### src/rtl/chip8_decode_pipe.sv
`default_nettype none
// +--------------------------------------------------------------------------+
// | chip8_decode_pipe : byte-stream CHIP-8/SUPER-CHIP decoder with out FIFO  |
// | Rev 1.0                                                                  |
// +--------------------------------------------------------------------------+
module chip8_decode_pipe #(
  parameter int          FIFO_DEPTH = 4,
  parameter logic [11:0] RESET_PC   = 12'h200,
  parameter bit          SUPER_CHIP = 1'b0
) (
  input  logic        clk,
  input  logic        rst,
  input  logic [7:0]  byte_in,
  input  logic        byte_valid,
  output logic        byte_ready,
  input  logic        pc_load,
  input  logic [11:0] pc_in,
  output logic        op_valid,
  input  logic        op_ready,
  output logic [5:0]  op,
  output logic [11:0] op_pc,
  output logic [11:0] addr_out,
  output logic [3:0]  x,
  output logic [3:0]  y,
  output logic [3:0]  nib,
  output logic [7:0]  val,
  output logic        illegal
);

  localparam int              c_ADDR_W = (FIFO_DEPTH > 1) ? $clog2(FIFO_DEPTH) : 1;
  localparam logic [c_ADDR_W:0] c_DEPTH = (c_ADDR_W + 1)'(FIFO_DEPTH);

  typedef enum logic [0:0] {ST_HI = 1'b0, ST_LO = 1'b1} state_t;

  state_t              r_state;
  logic [7:0]          r_hi;
  logic [11:0]         r_pc;
  logic [c_ADDR_W-1:0] r_wptr;
  logic [c_ADDR_W-1:0] r_rptr;
  logic [c_ADDR_W:0]   r_count;
  logic [5:0]          r_op_mem  [FIFO_DEPTH];
  logic [11:0]         r_pc_mem  [FIFO_DEPTH];
  logic [15:0]         r_ins_mem [FIFO_DEPTH];

  logic [15:0] w_instr;
  logic [5:0]  w_op;
  logic        w_accept;
  logic        w_push;
  logic        w_pop;
  logic [15:0] w_head_ins;
  logic [5:0]  w_head_op;

  assign w_instr    = {r_hi, byte_in};
  assign op_valid   = (r_count != '0);
  assign byte_ready = (r_state == ST_HI) || (r_count < c_DEPTH);
  assign w_accept   = byte_valid && byte_ready && !pc_load;
  assign w_push     = w_accept && (r_state == ST_LO);
  assign w_pop      = op_valid && op_ready && !pc_load;

  always_comb begin
    w_op = 6'd0;
    case (w_instr[15:12])
      4'h0: begin
        if (w_instr[11:0] == 12'h0E0)      w_op = 6'd1;
        else if (w_instr[11:0] == 12'h0EE) w_op = 6'd2;
        else if (SUPER_CHIP) begin
          if (w_instr[11:4] == 8'h0C) w_op = 6'd36;
          else begin
            case (w_instr[11:0])
              12'h0FB: w_op = 6'd37;
              12'h0FC: w_op = 6'd38;
              12'h0FD: w_op = 6'd39;
              12'h0FE: w_op = 6'd40;
              12'h0FF: w_op = 6'd41;
              default: w_op = 6'd0;
            endcase
          end
        end
      end
      4'h1: w_op = 6'd3;
      4'h2: w_op = 6'd4;
      4'h3: w_op = 6'd5;
      4'h4: w_op = 6'd6;
      4'h5: if (w_instr[3:0] == 4'h0) w_op = 6'd7;
      4'h6: w_op = 6'd8;
      4'h7: w_op = 6'd9;
      4'h8: begin
        if (w_instr[3] == 1'b0)         w_op = 6'd10 + {3'b000, w_instr[2:0]};
        else if (w_instr[3:0] == 4'hE) w_op = 6'd18;
      end
      4'h9: if (w_instr[3:0] == 4'h0) w_op = 6'd19;
      4'hA: w_op = 6'd20;
      4'hB: w_op = 6'd21;
      4'hC: w_op = 6'd22;
      4'hD: w_op = 6'd23;
      4'hE: begin
        if (w_instr[7:0] == 8'h9E)      w_op = 6'd24;
        else if (w_instr[7:0] == 8'hA1) w_op = 6'd25;
      end
      default: begin
        case (w_instr[7:0])
          8'h07: w_op = 6'd26;
          8'h0A: w_op = 6'd27;
          8'h15: w_op = 6'd28;
          8'h18: w_op = 6'd29;
          8'h1E: w_op = 6'd30;
          8'h29: w_op = 6'd32;
          8'h33: w_op = 6'd33;
          8'h55: w_op = 6'd34;
          8'h65: w_op = 6'd35;
          8'h30: w_op = SUPER_CHIP ? 6'd42 : 6'd0;
          8'h75: w_op = SUPER_CHIP ? 6'd43 : 6'd0;
          8'h85: w_op = SUPER_CHIP ? 6'd44 : 6'd0;
          default: w_op = 6'd0;
        endcase
      end
    endcase
  end

  // Flush wins over everything: pointers collapse, pending high byte is dropped.
  always_ff @(posedge clk or negedge rst) begin
    if (!rst) begin
      r_state <= ST_HI;
      r_hi    <= 8'h00;
      r_pc    <= RESET_PC;
      r_wptr  <= '0;
      r_rptr  <= '0;
      r_count <= '0;
    end else if (pc_load) begin
      r_state <= ST_HI;
      r_pc    <= pc_in;
      r_wptr  <= '0;
      r_rptr  <= '0;
      r_count <= '0;
    end else begin
      if (w_accept) begin
        if (r_state == ST_HI) begin
          r_hi    <= byte_in;
          r_state <= ST_LO;
        end else begin
          r_state <= ST_HI;
          r_pc    <= r_pc + 12'd2;
        end
      end
      if (w_push) r_wptr <= r_wptr + 1'b1;
      if (w_pop)  r_rptr <= r_rptr + 1'b1;
      if (w_push && !w_pop)      r_count <= r_count + 1'b1;
      else if (w_pop && !w_push) r_count <= r_count - 1'b1;
    end
  end

  always_ff @(posedge clk) begin
    if (w_push) begin
      r_op_mem[r_wptr]  <= w_op;
      r_pc_mem[r_wptr]  <= r_pc;
      r_ins_mem[r_wptr] <= w_instr;
    end
  end

  // Head outputs read as zero whenever the FIFO is empty.
  assign w_head_ins = op_valid ? r_ins_mem[r_rptr] : 16'h0000;
  assign w_head_op  = op_valid ? r_op_mem[r_rptr]  : 6'd0;
  assign op         = w_head_op;
  assign op_pc      = op_valid ? r_pc_mem[r_rptr] : 12'h000;
  assign addr_out   = w_head_ins[11:0];
  assign x          = w_head_ins[11:8];
  assign y          = w_head_ins[7:4];
  assign nib        = w_head_ins[3:0];
  assign val        = w_head_ins[7:0];
  assign illegal    = op_valid && (w_head_op == 6'd0);

endmodule
`default_nettype wire

### config.mk
export PLATFORM = asap7
export DESIGN_NAME = chip8_decode_pipe
export DESIGN_NICKNAME = d
export VERILOG_FILES = /design/src/rtl/chip8_decode_pipe.sv
export SDC_FILE = /design/constraint.sdc
export NUM_CORES = 1
export LEC_CHECK = 0
export ABC_AREA = 1
export BUFFER_PORTS_ARGS = -buffer_cell BUFx4_ASAP7_75t_R
export CORE_ASPECT_RATIO = 0.9
export CORE_MARGIN = 1.5
export CORE_UTILIZATION = 66
export CORNER = WC
export CTS_BUF_LIST = BUFx8_ASAP7_75t_R
export DETAILED_ROUTE_END_ITERATION = 16
export GPL_ROUTABILITY_DRIVEN = 0
export PLACE_DENSITY = 0.91
export SKIP_LAST_GASP = 1
export SLEW_MARGIN = 20
export SYNTH_ARGS = -nofsm -noshare
export SYNTH_HDL_FRONTEND = slang
export SYNTH_SLANG_ARGS = --single-unit
### constraint.sdc
# times in ps, capacitances in fF
create_clock -name clk -period 640 [get_ports clk]
set_input_delay 64 -clock clk [delete_from_list [all_inputs] [get_ports clk]]
set_output_delay 64 -clock clk [all_outputs]
set_load 0.5 [all_outputs]
; After elaboration in Yosys (flattened, before gate mapping)
; Memory sizes are Yosys's and may differ from the RTL's.
; Index checks and enable logic that the tools add are counted.
[totals]
mem_bits_ro = 0
ram_bits = 136
latchBits = 0
wordCells = 97
output_inout_bits = 53
in_bits = 25
mem_count = 3
ff_bits = 28
[op_classes]
div_mod_pow = 0
eq_ne = 28
bitwise = 2
n_mux = 28
reduce_logical = 23
multipliers = 0
add_sub_neg = 6
n_lt_le_gt_ge = 1
n_shift = 0
[memory_table]
columns = memory, words, word_bits, rd, rd_clocked_by_memory_dff, write_ports, line_no
row1 = r_ins_mem, 4, 16, 1, 0, 1, 43  ; logic [15:0] r_ins_mem [FIFO_DEPTH];
row2 = r_pc_mem, 4, 12, 1, 0, 1, 42  ; logic [11:0] r_pc_mem [FIFO_DEPTH];
row3 = r_op_mem, 4, 6, 1, 0, 1, 41  ; logic [5:0] r_op_mem [FIFO_DEPTH];
[ops]
columns = operator, n
row1 = $pmux 6 s15, 1
row2 = $mux 12, 5
row3 = $pmux 6 s9, 1
row4 = $eq 4x4->1 const B, 8
row5 = $mux 5, 5
row6 = $eq 12x8->1 const B, 2
row7 = $eq 8x5->1 const B, 3
row8 = $eq 4x3->1 const B, 4
row9 = $eq 8x6->1 const B, 2
row10 = $eq 8x7->1 const B, 2
row11 = $eq 8x8->1 const B, 2
row12 = $add 12x2->12 const B, 1
row13 = $mux 2, 6
row14 = $mux 3, 4
row15 = $eq 4x2->1 const B, 2
row16 = $eq 8x3->1 const B, 1
row17 = $eq 8x4->1 const B, 1
row18 = $logic_and 1x1->1, 8
row19 = $logic_not 4->1, 2
row20 = $reduce_bool 2->1, 4
row21 = $logic_not 6->1, 1
row22 = $mux 6, 1
row23 = $reduce_bool 3->1, 2
row24 = $add 4x3->5 const A, 1
row25 = 11 further kinds, 19

; Logic depth before layout (Yosys ltp)
; Gate-level depths: netlist of the first run.
[logic_depth]
word_depth = 10
depth_mapped = 10
depth_no_buf = 9

; Worst setup path after synthesis of the first run
; No wires, ideal clock.
[synth_path]
kind = reg2out
from = reg r_rptr[0]
to = out nib[0]
t_required_ps = 576.0
stages_incl_launch_ff = 8
path_buffers = 4
arrival_ps = 357.7
setup_slack_ps = 218.3
path_cell_list = DFFASRHQNx1 BUFx2 INVx1 BUFx2 BUFx2 AO21x1 AOI21x1 BUFx2
[synth_between]
elab_chain_cells = 2
[synth_lines]
columns = item, line_no
row1 = from (decl), 39  ; logic [c_ADDR_W-1:0] r_rptr;
row2 = from (signal assigned), 146  ; if (w_pop) r_rptr <= r_rptr + 1'b1;
row3 = $mem_v2 4x16, -
row4 = $mux 12, 161  ; assign w_head_ins = op_valid ? r_ins_mem[r_rptr] : 16'h0000;
row5 = to (decl), 25  ; output logic [3:0] nib,
; No other way between the ends.

; Worst setup path in the final report of the first run
[layout_path]
from = reg r_rptr[0]
to = out illegal
[layout_between]
elab_chain_cells = 4
[layout_lines]
columns = item, line_no
row1 = $mem_v2 4x6, -
row2 = $mux 6, 162  ; assign w_head_op = op_valid ? r_op_mem[r_rptr] : 6'd0;
row3 = $logic_not 6->1, 170  ; assign illegal = op_valid && (w_head_op == 6'd0);
row4 = $logic_and 1x1->1, 170
row5 = to (decl), 27  ; output logic illegal
; No other way between the ends.

==> impl_metrics.yaml, run 1 <==
finish:
  diodes: 0
  fin_area_um2: 124.9
  drive_gt1_frac: 0.2745
  mostFrequentLayoutCell: "AO21x1"
  area_delta_synth_final_pct: 7.995
  instances_no_fill: 1061
  nets: 982
  final_cell_mix: "163 x AO21x1, 147 x NOR2x1, 120 x DFFHQNx1"
timing:
  worst_pin_slew_ps: 234.6
  hold_viol: 0
  setup_viol_count_final: 0
  fin_worst_skew_ps: 6.801
  rsz0062_at_grt: "false"
  slew_violations: 0
  slew_headroom: 0.2669
  min_period_over_period: 0.9444
  max_freq_ghz: 1.654
  fin_tns_setup_ps: 0
  min_period_ps: 604.4
outcome:
  status: "completed"
cts:
  clk_path_buf_depth: 2
  root_buffer: "BUFx8"
  cts_tree: "done"
  post-cts-setup-buffers: 0
  clkTransAtPathRegs_ps: 25
  clock_sinks: 148
  htreeDepth: 4
  cts_buffers: 17
  insertion_delay_ps: 91
grt:
  grt_max_degree: 63
  grt_usage: 0.09838
  overflow: 0
  grt_pass1_wl_um: 3417
  first_global_vias: 7069
worst_setup_path:
  reg2reg_slack_ps: 149
  worstReg2RegEnd: "r_count[2]"
  cp_top_family: "buffers and inverters"
  required_ps: 576
  critPathMaxStageDelay_ps: 107
  ff2ff_path_depth: 9
  slowest_stage: "BUFx3"
  r2r-start: "r_state"
  critPathArrivalTime_ps: 540
  path_cells: "BUFx3 > AO21x1 > AO21x1 > NAND2x1 > NOR2x1 > NAND2x1 > NOR2x1 > BUFx4"
  cp-end-kind: "primary output"
  timing.critical_path.from: "r_rptr[0]"
  crit_buf_inv: 2
  cp_max_fo: 62
  critical_path.startpoint_type: "flip-flop"
  crit_cells: 8
  worstSetupPathType: "reg2out"
  cp-endpoint: "illegal"
power:
  p_comb_frac: 0.457
  clkPwrFrac: 0.173
  vdd_drop_max_uv: 2988
  internal_power_w: 0.0006307
  p_sw_w: 0.0002962
  power_leakage_nw: 1444
  powerDensity_mw_per_mm2: 7435
  p_seq_frac: 0.370
  swShare: 0.3191
synth:
  avgSynthCellArea_um2: 0.1286
  synthFlopType: "DFFHQNx1"
  synth_warnings: 1
  synthArstFlopShare: 0.1892
  seq_area_frac_synth: 0.3945
  netlist_area_um2: 115.6
  ys_types: 31
  postSynthCellCount: 899
  synth-seq-cells: 148
drt:
  drc: 0
  num_vias: 7752
  drt_iter0_drc: 195
  drt_first_pass_iters: 4
  wl_per_cell_um: 1.973
  via_per_inst: 7.306
  drt_wl_total_um: 2093
  ant_nets: 0
floorplanning:
  core-area_um2: 173.0
  ios: 78
  initial_core_util: 0.6682
  fp.dieArea_um2: 263.7
  die_y_um: 15.56
  die_w_um: 16.95
  rows: 46
place:
  dp_hpwl_um: 1448
  dpl.cell_count: 1028
  port_buffers: 77
  dpl_cell_area_um2: 120.5
min_path:
  hold_class: "in2async"
flow_run:
  maxCapViolations: 0
==> power groups by stage <==
stage | registers [W] | clock network (W) | logic [W]
after floorplan | 0.000343 | 0 | 0.000315
after global routing | 0.000346 | 0.000169 | 0.000449
after global placement | 0.000350 | 0 | 0.000421
after detailed placement | 0.000350 | 0 | 0.000426
final | 0.000344 | 0.000160 | 0.000425
after CTS | 0.000343 | 0.000161 | 0.000428
==> state kept, by name, indices dropped and copies added (netlist names) <==
name	cells
r_count	3
r_pc	12
r_rptr	2
r_pc_mem	48
r_state	1
r_ins_mem	48
r_op_mem	24
r_hi	8
r_wptr	2
==> what timing repair did <==
| item | 4_1_cts | 5_1_grt |
|---|---|---|
| hold buffers | 1 | 0 |
| endpoints found under the hold margin | 27 | 0 |
| resized for setup | 0 | 0 |
==> cell usage after synthesis (3+ instances only) <==
cell type | count | area [um^2]
OR3x1 | 3 | 0.2624
NOR3x1 | 5 | 0.8019
BUFx6f | 6 | 0.8748
INVx1 | 54 | 2.362
BUFx3 | 11 | 0.9623
BUFx12f | 8 | 2.100
INVx2 | 5 | 0.2916
AO21x1 | 163 | 14.26
BUFx4f | 5 | 0.5832
XOR2x2 | 6 | 0.9623
NAND3x1 | 9 | 1.443
BUFx2 | 55 | 4.010
AO21x2 | 80 | 8.165
AOI22x1 | 3 | 0.4374
OAI22x1 | 3 | 0.4374
AOI21x1 | 63 | 7.348
AO22x1 | 6 | 0.7873
DFFASRHQNx1 | 28 | 10.61
NOR2x1 | 147 | 12.86
AND2x2 | 43 | 3.762
NAND2x1 | 41 | 3.587
DFFHQNx1 | 120 | 34.99
OAI21x1 | 10 | 1.166
AND3x1 | 14 | 1.225
==> cell families after synthesis <==
group | synth area share
flip-flops | 0.3945
buffers and inverters | 0.09748
AND/OR/NAND/NOR | 0.2113
other | 0.0003783
adder cells (fa/ha/maj) | 0.001765
AO/OA/AOI/OAI | 0.2863
XOR/XNOR | 0.008323
==> worst min path at each step <==
stage                    to
finish              r_pc[8]
global route        r_pc[8]
CTS                 r_pc[8]
detailed placement  r_pc[8]
global placement    r_pc[8]
floorplan           r_pc[9]
==> per-stage QoR <==
stage	util	setup slack (ps)	hold slack, ps	total power [W]
after floorplan	-	218.3	21.16	0.0006577
after global placement	0.6962	132.9	91.00	0.0007710
after detailed placement	0.6962	125.1	91.48	0.0007760
after CTS	0.7216	36.64	11.05	0.0009322
after global routing	0.7216	15.38	8.046	0.0009643
final	0.7216	35.57	10.11	0.0009284
==> metal layers <==
layer,up-vias,wire length [um],track usage
M6,0,0,0
M4,69,253,0.02450
M2,4131,806,0.2446
M3,523,980,0.1859
M1,3029,-,-
M5,0,52,0.02618
M7,-,0,0
==> layout make-up <==
class | instances | area [um^2]
clock buffers | 17 | 2.974
multi-input cells | 605 | 58.70
repair buffers | 96 | 9.535
fillers | 858 | 48.17
tie cells | 28 | 1.225
well taps | 92 | 2.683
clock inverters | 15 | 1.356
flip-flops and latches | 148 | 45.61
inverters | 60 | 2.785
Note: power is estimated with default switching activity, not from simulation.
==> run 2: changes to the inputs <==
--- a/config.mk
+++ b/config.mk
@@ -7,7 +7,7 @@
 export LEC_CHECK = 0
 export ABC_AREA = 1
 export BUFFER_PORTS_ARGS = -buffer_cell BUFx4_ASAP7_75t_R
-export CORE_ASPECT_RATIO = 0.9
+export CORE_ASPECT_RATIO = 1.25
 export CORE_MARGIN = 1.5
 export CORE_UTILIZATION = 66
 export CORNER = WC
==> run 2 against run 1 <==
  * Total power decreased by 0.42%
  * Non-clock buffer count decreased by 7
  * Maximum frequency decreased by 0.52%
  * Sequential power about the same
  * Via count decreased by 3.3%
  * Final cell count increased by 0.75%
  * Setup slack got worse by 3.2 ps
  * First-iteration DRC count decreased by 12%
==> impl_metrics.yaml, run 2 (synthesis gave the netlist of run 1 again) <==
worst_setup_path:
  critPathArrivalTime_ps: 544
  path_cells: "BUFx3 > AO21x1 > AO21x1 > NAND2x1 > NOR2x1 > NAND2x1 > NOR2x1 > BUFx4"
  crit_buf_inv: 2
  required_ps: 576
  reg2reg_slack_ps: 149
  cp-end-kind: "primary output"
  slowest_stage: "DFFASRHQNx1"
  critical_path.startpoint_type: "flip-flop"
  ff2ff_path_depth: 6
  r2r-start: "r_state"
  cp_top_family: "buffers and inverters"
  worstReg2RegEnd: "r_pc_mem[3][5]"
  worstSetupPathType: "reg2out"
  critPathMaxStageDelay_ps: 105
  cp_max_fo: 62
timing:
  max_freq_ghz: 1.646
  worst_pin_slew_ps: 237.0
  slew_headroom: 0.2594
  min_period_ps: 607.6
  fin_worst_skew_ps: 6.029
  fin_tns_setup_ps: 0
  hold_viol: 0
  slew_violations: 0
  setup_viol_count_final: 0
  min_period_over_period: 0.9494
  rsz0062_at_grt: "false"
floorplanning:
  ios: 78
  die_w_um: 14.84
  rows: 54
  initial_core_util: 0.6706
  die_y_um: 17.80
  fp.dieArea_um2: 264.1
  core-area_um2: 172.4
grt:
  first_global_vias: 7101
  overflow: 0
  grt_pass1_wl_um: 3338
  grt_usage: 0.09447
  grt_max_degree: 63
finish:
  fin_util: 0.7223
  fillCellCount: 838
  instances_no_fill: 1069
  mostFrequentLayoutCell: "AO21x1"
  nets: 975
  final_cell_mix: "163 x AO21x1, 147 x NOR2x1, 120 x DFFHQNx1"
  reg_top3: "r_ins_mem: 48 flops, r_pc_mem: 48 flops, r_op_mem: 24 flops"
  drive_gt1_frac: 0.2674
  area_delta_synth_final_pct: 7.718
  diodes: 0
cts:
  post-cts-setup-buffers: 0
  htreeDepth: 4
  clkTransAtPathRegs_ps: 24
  clock_sinks: 148
  root_buffer: "BUFx8"
  cts_tree: "done"
  clk_path_buf_depth: 2
  cts_buffers: 17
  insertion_delay_ps: 91
drt:
  via_per_inst: 7.014
  drc: 0
  drt_wl_total_um: 2032
  drt_iter0_drc: 172
  ant_nets: 0
  wl_per_cell_um: 1.901
  num_vias: 7498
  drt_first_pass_iters: 4
outcome:
  status: "completed"
place:
  port_buffers: 77
  dp_hpwl_um: 1418
  dpl.cell_count: 1037
power:
  vdd_drop_max_uv: 2132
  power_leakage_nw: 1429
  power_w: 0.0009245
  powerDensity_mw_per_mm2: 7423
min_path:
  hold_class: "in2async"
flow_run:
  maxCapViolations: 0
## run 2: worst max path at each step
stage,from,end,cells past startpoint
3_5_place_dp,pc_load,r_count[2],10
5_1_grt,r_rptr[0],illegal,8
6_report,r_rptr[0],illegal,8
3_3_place_gp,r_rptr[0],illegal,8
4_1_cts,r_rptr[0],illegal,8
2_1_floorplan,r_rptr[0],nib[0],7
## run 2: worst register-to-register path: cells and delay by family (launching register included)
family	cells	stage delay (ps)
and+or+nand+nor	3	214
buffers and inverters	2	133
DFF	1	94
AOI/OAI and AO/OA	1	44
## run 2: stage by stage
stage | setup WS, ps | area, um^2 | hold WS [ps]
floorplan | 218.3 | 116.8 | 21.16
global placement | 140.2 | 120.4 | 90.33
detailed placement | 134.1 | 120.4 | 91.24
CTS | 36.03 | 124.5 | 10.99
global route | 9.524 | 124.5 | 6.914
finish | 32.38 | 124.5 | 7.990
## run 2: final cells by class
type	count	area, um^2	share of cell area
Timing Repair Buffer	89	9.040	0.07258
Multi-Input combinational cell	605	58.70	0.4713
Inverter	60	2.785	0.02236
Clock buffer	18	3.149	0.02529
Tie cell	28	1.225	0.009834
Sequential cell	148	45.61	0.3662
Tap cell	108	3.149	0.02529
Clock inverter	13	0.8894	0.007141
## run 2: where the power goes
group / total (W) / switching, W / internal (W)
combinational: 0.000424 / 0.000176 / 0.000247
sequential: 0.000343 / 0.0000374 / 0.000305
clock: 0.000158 / 0.0000777 / 0.0000799
## run 2: repair_timing
action,CTS,global route
hold endpoints to repair,27,0
hold buffers,1,0
gates resized for setup,0,0
## run 2: per-layer routing
| metal | up-vias | wire length [um] | global-route usage |
|---|---|---|---|
| M7 | - | 0 | 0 |
| M6 | 0 | 0 | 0 |
| M5 | 0 | 54 | 0.02459 |
| M4 | 74 | 176 | 0.02534 |
| M3 | 396 | 1074 | 0.2042 |
| M2 | 4014 | 727 | 0.2031 |
| M1 | 3014 | - | - |
==> run 3: changes to the inputs <==
--- a/config.mk
+++ b/config.mk
@@ -7,14 +7,13 @@
 export LEC_CHECK = 0
 export ABC_AREA = 1
 export BUFFER_PORTS_ARGS = -buffer_cell BUFx4_ASAP7_75t_R
-export CORE_ASPECT_RATIO = 1.25
 export CORE_MARGIN = 1.5
-export CORE_UTILIZATION = 66
+export CORE_UTILIZATION = 45
 export CORNER = WC
 export CTS_BUF_LIST = BUFx8_ASAP7_75t_R
 export DETAILED_ROUTE_END_ITERATION = 16
 export GPL_ROUTABILITY_DRIVEN = 0
-export PLACE_DENSITY = 0.91
+export PLACE_DENSITY = 0.67
 export SKIP_LAST_GASP = 1
 export SLEW_MARGIN = 20
 export SYNTH_ARGS = -nofsm -noshare
==> run 3 against run 2 <==
  * Count of clock-buffer cells in the layout unchanged
  * Core utilization down 22 points
  * Final cell count up 1.2%
  * Clock skew shrank 0.20 ps
  * Design area grew 1.3%
  * First-iteration DRC count is 24% lower
  * Register-to-register slack got worse by 3 ps
  * Maximum frequency rose by 1.9%
  * Sequential power about the same
  * Die area grew 37%
  * Critical path depth unchanged
  * Critical endpoint unchanged
  * Largest power group unchanged
  * Highest routed layer unchanged
==> impl_metrics.yaml, run 3 (synthesis gave the netlist of run 1 again) <==
outcome:
  status: "completed"
finish:
  diodes: 0
  drive_gt1_frac: 0.2743
  area_delta_synth_final_pct: 9.118
  fin_util: 0.5040
  mostFrequentLayoutCell: "AO21x1"
  reg_top3: "r_ins_mem: 48 flops, r_pc_mem: 48 flops, r_op_mem: 24 flops"
  instances_no_fill: 1082
  fin_area_um2: 126.2
  final_cell_mix: "163 x AO21x1, 147 x NOR2x1, 120 x DFFHQNx1"
  nets: 979
drt:
  wl_per_cell_um: 2.040
  drt_wl_total_um: 2207
  via_per_inst: 6.945
  num_vias: 7514
  ant_nets: 0
  drt_iter0_drc: 130
  drt_first_pass_iters: 4
  drc: 0
place:
  dpl.cell_count: 1047
  dpl_cell_area_um2: 120.7
  port_buffers: 77
  dp_hpwl_um: 1478
worst_setup_path:
  reg2reg_slack_ps: 147
  r2r-start: "r_state"
  critPathMaxStageDelay_ps: 138
  slowest_stage: "DFFASRHQNx1"
  cp-endpoint: "illegal"
  critical_path.startpoint_type: "flip-flop"
  worstReg2RegEnd: "r_ins_mem[0][3]"
  worstSetupPathType: "reg2out"
  ff2ff_path_depth: 6
  crit_cells: 8
  cp-end-kind: "primary output"
  cp_max_fo: 30
  path_cells: "INVx3 > AO21x1 > AO21x1 > NAND2x1 > NOR2x1 > NAND2x1 > NOR2x1 > BUFx4"
  crit_buf_inv: 2
  required_ps: 576
  timing.critical_path.from: "r_rptr[1]"
  critPathArrivalTime_ps: 532
  cp_top_family: "flip-flops"
power:
  vdd_drop_max_uv: 2743
  power_leakage_nw: 1450
  powerDensity_mw_per_mm2: 7449
min_path:
  hold_class: "in2async"
cts:
  clk_path_buf_depth: 2
  post-cts-setup-buffers: 0
  cts_buffers: 17
  root_buffer: "BUFx8"
  cts_tree: "done"
  clkTransAtPathRegs_ps: 25
  clock_sinks: 148
  insertion_delay_ps: 91
  htreeDepth: 4
timing:
  max_freq_ghz: 1.678
  setup_viol_count_final: 0
  rsz0062_at_grt: "false"
  fin_worst_skew_ps: 5.832
  min_period_ps: 596.0
  worst_pin_slew_ps: 232.1
  min_period_over_period: 0.9313
  slew_violations: 0
  whs_ps: 10.40
  fin_tns_setup_ps: 0
  slew_headroom: 0.2746
  hold_viol: 0
flow_run:
  maxCapViolations: 0
floorplanning:
  die_y_um: 19.03
  die_w_um: 19.03
  core-area_um2: 250.3
  initial_core_util: 0.4619
  ios: 78
  rows: 58
  fp.dieArea_um2: 362.1
grt:
  grt_pass1_wl_um: 3466
  grt_usage: 0.07322
  first_global_vias: 6808
  grt_max_degree: 63
  overflow: 0
==> run 3: changes by cell type in the layout (fill, tap and decap cells not counted) <==
cell / before / now
BUFx2: 5 / 7
INVx1: 56 / 53
INVx2: 8 / 6
BUFx6f: 3 / 0
INVx3: 4 / 5
INVx6: 0 / 2
BUFx5: 1 / 4
INVx5: 2 / 3
BUFx12f: 0 / 2
CKINVDCx5p33: 0 / 2
==> run 3: how the worst min path moves through the flow <==
stage | startpoint | endpoint
6_report | rst | r_pc[6]
3_5_place_dp | rst | r_pc[0]
3_3_place_gp | rst | r_pc[0]
4_1_cts | pc_in[11] | r_pc[11]
2_1_floorplan | rst | r_pc[9]
5_1_grt | pc_in[1] | r_pc[1]
==> run 3: worst register-to-register path, delay by kind of cell (launching register included) <==
kind / cells / stage delay, ps
compound gates: 1 / 44
buf+inv: 2 / 115
flops: 1 / 94
simple gates: 3 / 235
==> run 3: repair_timing <==
action	4_1_cts	5_1_grt
hold endpoints to repair	27	0
endpoints found under the setup margin	0	1
resized for setup	0	1
hold buffers	1	0
==> run 3: area by class of cell <==
| cell class | instances | area (um^2) |
|---|---|---|
| Timing Repair Buffer | 93 | 9.623 |
| Tie cell | 28 | 1.225 |
| Clock inverter | 14 | 1.677 |
| Clock buffer | 18 | 3.149 |
| Tap cell | 116 | 3.383 |
| Multi-Input combinational cell | 605 | 58.70 |
| Inverter | 60 | 2.799 |
| Sequential cell | 148 | 45.61 |
| Fill cell | 1326 | 124.1 |
==> run 3: metrics by stage <==
step / total power [W] / setup slack, ps
5_1_grt: 0.0009778 / 16.31
2_1_floorplan: 0.0006577 / 218.3
4_1_cts: 0.0009450 / 18.02
3_3_place_gp: 0.0007762 / 131.2
6_report: 0.0009397 / 43.99
3_5_place_dp: 0.0007778 / 121.2
==> run 3: layer usage <==
metal  share of wire  wire, um  global-route usage
M2              0.43       952              0.1789
M4             0.066       145             0.01665
M6                 0         0                   0
M3              0.47      1048              0.1417
M5             0.028        61             0.02010
M7                 0         0                   0
==> run 3: where the power goes <==
group	switching (W)	leakage [nW]	internal, W	total (W)
clock	0.0000869	79.8	0.0000836	0.000171
sequential	0.0000375	456	0.000305	0.000343
combinational	0.000176	915	0.000250	0.000426
